$ cat src/rtl/mips_control_unit.sv
// Main control decoder for the MIPS-subset CPU: opcode -> registered datapath control strobes.
// Latency: 1 cycle (outputs reflect op sampled at the previous rising clk edge).
// Backpressure: none; the block updates every cycle with no enable or handshake.
//
// Ports:
//   clk       rising-edge clock
//   rst_n     asynchronous active-low reset; all outputs 0 (safe NOP)
//   op        instruction opcode field instr[31:26]
//   regdst    1 = write rd, 0 = write rt
//   regwr     register-file write enable
//   alusrc    1 = ALU operand B is the extended immediate
//   memwr     data-memory write enable
//   memtoreg  1 = writeback from memory
//   jump      select jump target for next PC
//   branch    beq qualifier
//   aluop     000 add, 001 sub, 010 or, 100 funct-decoded
//   rtype     ALU control decodes the funct field
//   extop     1 = sign-extend imm16
//   illegal   opcode not in the supported set
module mips_control_unit (
  input  logic       clk,
  input  logic       rst_n,
  input  logic [5:0] op,
  output logic       regdst,
  output logic       regwr,
  output logic       alusrc,
  output logic       memwr,
  output logic       memtoreg,
  output logic       jump,
  output logic       branch,
  output logic [2:0] aluop,
  output logic       rtype,
  output logic       extop,
  output logic       illegal
);

  localparam logic [5:0] OP_RTYPE = 6'b000000;
  localparam logic [5:0] OP_ORI   = 6'b001101;
  localparam logic [5:0] OP_ADDIU = 6'b001001;
  localparam logic [5:0] OP_LW    = 6'b100011;
  localparam logic [5:0] OP_SW    = 6'b101011;
  localparam logic [5:0] OP_BEQ   = 6'b000100;
  localparam logic [5:0] OP_J     = 6'b000010;

  localparam logic [2:0] ALU_ADD   = 3'b000;
  localparam logic [2:0] ALU_SUB   = 3'b001;
  localparam logic [2:0] ALU_OR    = 3'b010;
  localparam logic [2:0] ALU_FUNCT = 3'b100;

  logic       regdst_d,   regdst_q;
  logic       regwr_d,    regwr_q;
  logic       alusrc_d,   alusrc_q;
  logic       memwr_d,    memwr_q;
  logic       memtoreg_d, memtoreg_q;
  logic       jump_d,     jump_q;
  logic       branch_d,   branch_q;
  logic [2:0] aluop_d,    aluop_q;
  logic       rtype_d,    rtype_q;
  logic       extop_d,    extop_q;
  logic       illegal_d,  illegal_q;

  // All strobes default to 0 so any unmatched opcode (including X/Z in
  // simulation, which matches no case item) decodes as a NOP flagged illegal.
  always_comb begin
    regdst_d   = 1'b0;
    regwr_d    = 1'b0;
    alusrc_d   = 1'b0;
    memwr_d    = 1'b0;
    memtoreg_d = 1'b0;
    jump_d     = 1'b0;
    branch_d   = 1'b0;
    aluop_d    = ALU_ADD;
    rtype_d    = 1'b0;
    extop_d    = 1'b0;
    illegal_d  = 1'b0;
    case (op)
      OP_RTYPE: begin
        regdst_d = 1'b1;
        regwr_d  = 1'b1;
        aluop_d  = ALU_FUNCT;
        rtype_d  = 1'b1;
      end
      OP_ORI: begin
        // Logical immediate: zero-extended.
        regwr_d  = 1'b1;
        alusrc_d = 1'b1;
        aluop_d  = ALU_OR;
      end
      OP_ADDIU: begin
        regwr_d  = 1'b1;
        alusrc_d = 1'b1;
        extop_d  = 1'b1;
      end
      OP_LW: begin
        regwr_d    = 1'b1;
        alusrc_d   = 1'b1;
        memtoreg_d = 1'b1;
        extop_d    = 1'b1;
      end
      OP_SW: begin
        alusrc_d = 1'b1;
        memwr_d  = 1'b1;
        extop_d  = 1'b1;
      end
      OP_BEQ: begin
        // Subtract for the equality compare; offset is sign-extended.
        branch_d = 1'b1;
        aluop_d  = ALU_SUB;
        extop_d  = 1'b1;
      end
      OP_J: begin
        jump_d = 1'b1;
      end
      default: begin
        illegal_d = 1'b1;
      end
    endcase
  end

  always_ff @(posedge clk or negedge rst_n) begin
    if (!rst_n) begin
      regdst_q   <= 1'b0;
      regwr_q    <= 1'b0;
      alusrc_q   <= 1'b0;
      memwr_q    <= 1'b0;
      memtoreg_q <= 1'b0;
      jump_q     <= 1'b0;
      branch_q   <= 1'b0;
      aluop_q    <= 3'b000;
      rtype_q    <= 1'b0;
      extop_q    <= 1'b0;
      illegal_q  <= 1'b0;
    end else begin
      regdst_q   <= regdst_d;
      regwr_q    <= regwr_d;
      alusrc_q   <= alusrc_d;
      memwr_q    <= memwr_d;
      memtoreg_q <= memtoreg_d;
      jump_q     <= jump_d;
      branch_q   <= branch_d;
      aluop_q    <= aluop_d;
      rtype_q    <= rtype_d;
      extop_q    <= extop_d;
      illegal_q  <= illegal_d;
    end
  end

  assign regdst   = regdst_q;
  assign regwr    = regwr_q;
  assign alusrc   = alusrc_q;
  assign memwr    = memwr_q;
  assign memtoreg = memtoreg_q;
  assign jump     = jump_q;
  assign branch   = branch_q;
  assign aluop    = aluop_q;
  assign rtype    = rtype_q;
  assign extop    = extop_q;
  assign illegal  = illegal_q;

endmodule

$ cat config.mk
export PLATFORM = asap7
export DESIGN_NAME = mips_control_unit
export DESIGN_NICKNAME = d
export VERILOG_FILES = /design/src/rtl/mips_control_unit.sv
export SDC_FILE = /design/constraint.sdc
export NUM_CORES = 1
export LEC_CHECK = 0
export BUFFER_PORTS_ARGS = -buffer_cell BUFx2_ASAP7_75t_R
export CELL_PAD_IN_SITES_DETAIL_PLACEMENT = 2
export CELL_PAD_IN_SITES_GLOBAL_PLACEMENT = 2
export CORE_AREA = 1 1 6.2 6.4
export CORNER = BC
export DETAILED_ROUTE_END_ITERATION = 7
export DIE_AREA = 0 0 7.2 7.4
export GPL_TIMING_DRIVEN = 0
export PLACE_DENSITY = 0.85
export SYNTH_ARGS = -nofsm -noshare
export SYNTH_HDL_FRONTEND = slang
export SYNTH_SLANG_ARGS = --single-unit
$ cat constraint.sdc
# times in ps, capacitances in fF
create_clock -name clk -period 143 [get_ports clk]
set_clock_uncertainty 5 [all_clocks]
set_input_delay 14.3 -clock clk [delete_from_list [all_inputs] [get_ports clk]]
set_output_delay 14.3 -clock clk [all_outputs]
set_load 10 [all_outputs]
==> impl_metrics.ini, run 1 <==
[timing]
rsz0062_at_grt = false
whs_ps = 1.14
max_freq_ghz = 7.32
slew_violations = 0
worst_pin_slew_ps = 35.4
hold_viol = 0
relSlewSlack_pct = 89.0
setup_viol = 0
fin_crit_ps = 137
setup-tns-final_ps = 0
fin_crit_sh_pct = 95.6

[worst_setup_path]
path_buf_inv = 3
path_class = register to output port
timing.critical_path.cells = INVx1, BUFx2, BUFx2
worstSetupStartpointType = register
max_stage_delay_ps = 39
crit_fanout = 3
critPathArrivalTime_ps = 117
cp.depth = 3
slowest_stage = DFFASRHQNx1
endpoint_kind = output port
cp_common_cell = BUFx2
worstPathRequired_ps = 124
path_delay_family = buffers and inverters

[place]
place_inst = 123
dpl_cell_area_um2 = 10.2
hpwl_um = 115
portBuffers = 18
globalplace.congestion = 0.458

[power]
p_seq_share_pct = 38.8
peakVddDrop_mv = 3.67
p_leak_nw = 4.94
p_comb_share_pct = 26.6
p_int_mw = 0.110
power.density_mw_per_mm2 = 15700
switching_share_pct = 35.2
p_sw_mw = 0.0600
clock_power_share_pct = 34.6

[finish]
drive_gt1_share_pct = 40.4
fin_cells = 132
nets = 104
design_area_um2 = 10.9
antenna_cells = 0
final_common_cell = BUFx2
final_util_pct = 41.4
final_cell_mix = BUFx2 (30), INVx1 (19), DFFASRHQNx1 (10), TIEHIx1 (10), OR3x1 (4)
syn2layout_area_growth_pct = 46.8

[synth]
synth_seq_area_share_pct = 51.1
syn-cell-area_um2 = 7.42
ys_ff_latch = 10
synth_cell_types = 19
synth_cells = 58
syn_area_per_cell_um2 = 0.128
yosys_warnings = 1

[grt]
grt_use_total_pct = 3.63
grt_pass1_wl_um = 247
overflow = 0
grt_pass1_vias = 624
grt_max_degree = 11

[run]
maxCapViolCount = 0

[route]
route.detailed.drc = 0
drt_wl_total_um = 135
wl_m2_um = 45
viasPerCell = 4.28
wl_per_cell_um = 1.02
first_pass_iters = 2
m3WireLength_um = 69
wl_m4_um = 13
drtIter0Drc = 5
vias = 565
drtAntennaViolNets = 0

[floorplanning]
dieArea_um2 = 53.3
io_pins = 21
chipWidth_um = 7.20
num_rows = 19
dieHeight_um = 7.40
core_um2 = 26.3
start_util_pct = 28.2

[cts]
path_clk_slew_ps = 12
cts_setup_buffers = 0
cts_tree = done
cts.htree.levels = 1
cts_buffers = 3
cts.sinks = 10
cts_root_buf = BUFx2
cts_buffer_depth = 2

[min_path]
hold_depth = 3
hold_path_class = primary input to register

[status]
status = completed
registers in the layout, indices dropped and copies added (netlist names):
register  cells
aluop         1
alusrc        1
branch        1
extop         1
illegal       1
jump          1
memtoreg      1
memwr         1
regwr         1
rtype         1
Yosys cell counts:
cell type	count	area share (%)
INVx1	19	11
DFFASRHQNx1	10	51
OR3x1	4	4.7
AO21x1	3	3.5
BUFx2	3	2.9
AND3x1	2	2.4
AND4x2	2	3.1
NAND2x1	2	2.4
OAI21x1	2	3.1
OR4x1	2	2.8
AND3x2	1	1.4
AND4x1	1	1.4
AO21x2	1	1.4
BUFx3	1	1.2
BUFx6f	1	2.0
NOR2x1	1	1.2
OA211x2	1	1.6
TIEHIx1	1	0.59
XNOR2x2	1	2.2
power by group through the flow:
| stage | sequential [mW] | clock [mW] | combinational (mW) |
|---|---|---|---|
| 2_1_floorplan | 0.0676 | 0 | 0.0305 |
| 3_3_place_gp | 0.0676 | 0 | 0.0418 |
| 3_5_place_dp | 0.0677 | 0 | 0.0423 |
| 4_1_cts | 0.0662 | 0.0589 | 0.0454 |
| 5_1_grt | 0.0662 | 0.0638 | 0.0477 |
| 6_report | 0.0662 | 0.0590 | 0.0453 |
cells by family (layout without fill, tap and decap cells):
group / Yosys count / after routing / synth area share, %
buffers and inverters: 24 / 51 / 17.3
and+or+nand+nor: 15 / 15 / 19.3
DFF: 10 / 10 / 51.1
xor gates and xnor gates: 1 / 1 / 2.16
AOI/OAI and AO/OA: 7 / 7 / 9.63
other: 1 / 10 / 0.589
through the flow:
stage	power [mW]	setup slack (ps)
3_3_place_gp	0.109	25.7
5_1_grt	0.178	1.46
4_1_cts	0.171	5.51
2_1_floorplan	0.0981	16.7
6_report	0.170	6.34
3_5_place_dp	0.110	25.0
final cells by class:
type / instances / area [um2]
clock buffer: 3 / 0.219
timing repair buffer: 24 / 1.75
sequential: 10 / 3.79
tap: 38 / 1.11
fill: 190 / 15.4
inverter: 19 / 0.831
tie: 10 / 0.437
multi-input combinational: 23 / 2.30
buffer: 5 / 0.452
routing by layer:
| layer | part of all wire (%) | track usage [%] |
|---|---|---|
| M7 | 0 | 0 |
| M5 | 5.2 | 2.26 |
| M3 | 51 | 7.94 |
| M2 | 33 | 6.16 |
| M6 | 0 | 0 |
| M4 | 9.6 | 1.44 |
worst paths after layout:
kind / start / endpoint / slack [ps]
setup / recovery: rtype$_DFF_PN0_ / aluop[2] / 6
hold / removal: op[5] / jump$_DFF_PN0_ / 1
max in group asynchronous: rst_n / aluop[1]$_DFF_PN0_ / 119
min in group asynchronous: rst_n / jump$_DFF_PN0_ / 2
tightest hold or removal path, stage by stage:
cell   delay (ps)
BUFx2          14
OR4x1          12
INVx1           5
timing repair:
| action | CTS | global route |
|---|---|---|
| hold buffers | 6 | 0 |
| endpoints found under the hold margin | 15 | 0 |
| gates resized for setup | 0 | 0 |
Note: power is estimated with default switching activity, not from simulation.
==> run 2: changes to the inputs <==
- CORE_AREA: 1 1 6.2 6.4 -> 1.5 1.5 6.5 6.7
- CTS_BUF_LIST: not set -> BUFx4_ASAP7_75t_R
- DIE_AREA: 0 0 7.2 7.4 -> 0 0 8 8.2
- PLACE_DENSITY: 0.85 -> 0.9
==> impl_metrics.ini, run 2 (same netlist as run 1, synthesis figures left out) <==
[status]
status = completed

[route]
m3WireLength_um = 89
route.detailed.drc = 0
wl_per_cell_um = 1.30
wl_m2_um = 58
drt_wl_total_um = 175
first_pass_iters = 2
wl_m4_um = 15
drtAntennaViolNets = 0
viasPerCell = 4.46
drtIter0Drc = 1
vias = 602

[cts]
cts_buffer_depth = 2
cts_root_buf = BUFx4
cts.sinks = 10
cts_tree = done
cts.htree.levels = 1
cts_buffers = 3
path_clk_slew_ps = 10

[finish]
nets = 109
fin_cells = 135
final_common_cell = BUFx2
antenna_cells = 0
final_cell_mix = BUFx2 (29), INVx1 (19), DFFASRHQNx1 (10), TIEHIx1 (10), OR3x1 (4)
drive_gt1_share_pct = 43.4
syn2layout_area_growth_pct = 53.4
nFillCells = 175

[run]
maxCapViolCount = 0

[min_path]
hold_path_class = primary input to register
hold_depth = 3

[grt]
overflow = 0
grt_max_degree = 11
grt_pass1_vias = 661
grt_pass1_wl_um = 296
grt_use_total_pct = 3.49

[floorplanning]
start_util_pct = 30.7
num_rows = 18
chipWidth_um = 8
dieArea_um2 = 65.6
core_um2 = 24.1
dieHeight_um = 8.20
io_pins = 21

[timing]
max_freq_ghz = 7.24
worst_pin_slew_ps = 35.4
rsz0062_at_grt = false
fin_crit_sh_pct = 96.6
setup-tns-final_ps = 0
fin_crit_ps = 138
hold_viol = 0
relSlewSlack_pct = 88.9
slew_violations = 0
setup_viol = 0

[place]
hpwl_um = 136
portBuffers = 18
globalplace.congestion = 0.477
place_inst = 121

[worst_setup_path]
path_class = register to output port
worstSetupStartpointType = register
endpoint_kind = output port
worstPathRequired_ps = 124
crit_fanout = 3
critPathArrivalTime_ps = 119

[power]
power.density_mw_per_mm2 = 17300
peakVddDrop_mv = 5.17
p_leak_nw = 5.42
run 2: power by group:
part / internal [mW] / switching [mW]
Clock: 0.0500 / 0.0311
Combinational: 0.0191 / 0.0300
Sequential: 0.0657 / 0.000636
Total: 0.135 / 0.0618
run 2: area by class of cell:
class / instances / area (um2) / share of cell area [%]
timing repair buffer: 29 / 2.22 / 19.5
multi-input combinational: 23 / 2.30 / 20.2
clock buffer: 3 / 0.306 / 2.69
tie: 10 / 0.437 / 3.84
sequential: 10 / 3.79 / 33.3
buffer: 5 / 0.452 / 3.97
tap: 36 / 1.05 / 9.22
inverter: 19 / 0.831 / 7.30
run 2: through the flow:
stage | setup WS (ps) | hold WS, ps | total power [mW] | utilization [%] | instance area, um2
finish | 4.88 | 2.96 | 0.197 | 47.2 | 11.4
detailed placement | 24.5 | 14.2 | 0.110 | 42.1 | 10.2
floorplan | 16.7 | -7.60 | 0.0981 | - | 7.81
CTS | 0.607 | 2.22 | 0.197 | 46.9 | 11.3
global placement | 25.7 | 14.3 | 0.109 | 42.1 | 10.2
global route | 0.275 | 3.42 | 0.203 | 47.2 | 11.4
run 2: path summary, 6_finish.rpt:
path	to	from	slack, ps
max in group asynchronous	branch$_DFF_PN0_	rst_n	114
min	illegal$_DFF_PN0_	op[4]	3
max	aluop[2]	rtype$_DFF_PN0_	5
min in group asynchronous	jump$_DFF_PN0_	rst_n	8
run 2: routing by layer:
| metal | share of wire [%] | up-vias | track usage, % |
|---|---|---|---|
| M7 | 0 | - | 0 |
| M6 | 0 | 0 | 0 |
| M5 | 6.3 | 0 | 2.71 |
| M4 | 8.6 | 11 | 1.27 |
| M3 | 51 | 30 | 7.41 |
| M2 | 33 | 315 | 5.74 |
| M1 | - | 246 | - |
run 2: what timing repair did:
action,in CTS,in global routing
hold endpoints to repair,17,0
gates resized for setup,2,3
gates cloned,0,0
hold buffers,11,0
setup buffers,0,0
endpoints found under the setup margin,2,3
run 2: worst max-delay path, stage by stage, from the launching register on:
cell,delay [ps]
DFFASRHQNx1,38
INVx1,11
BUFx2,15
BUFx4f,18
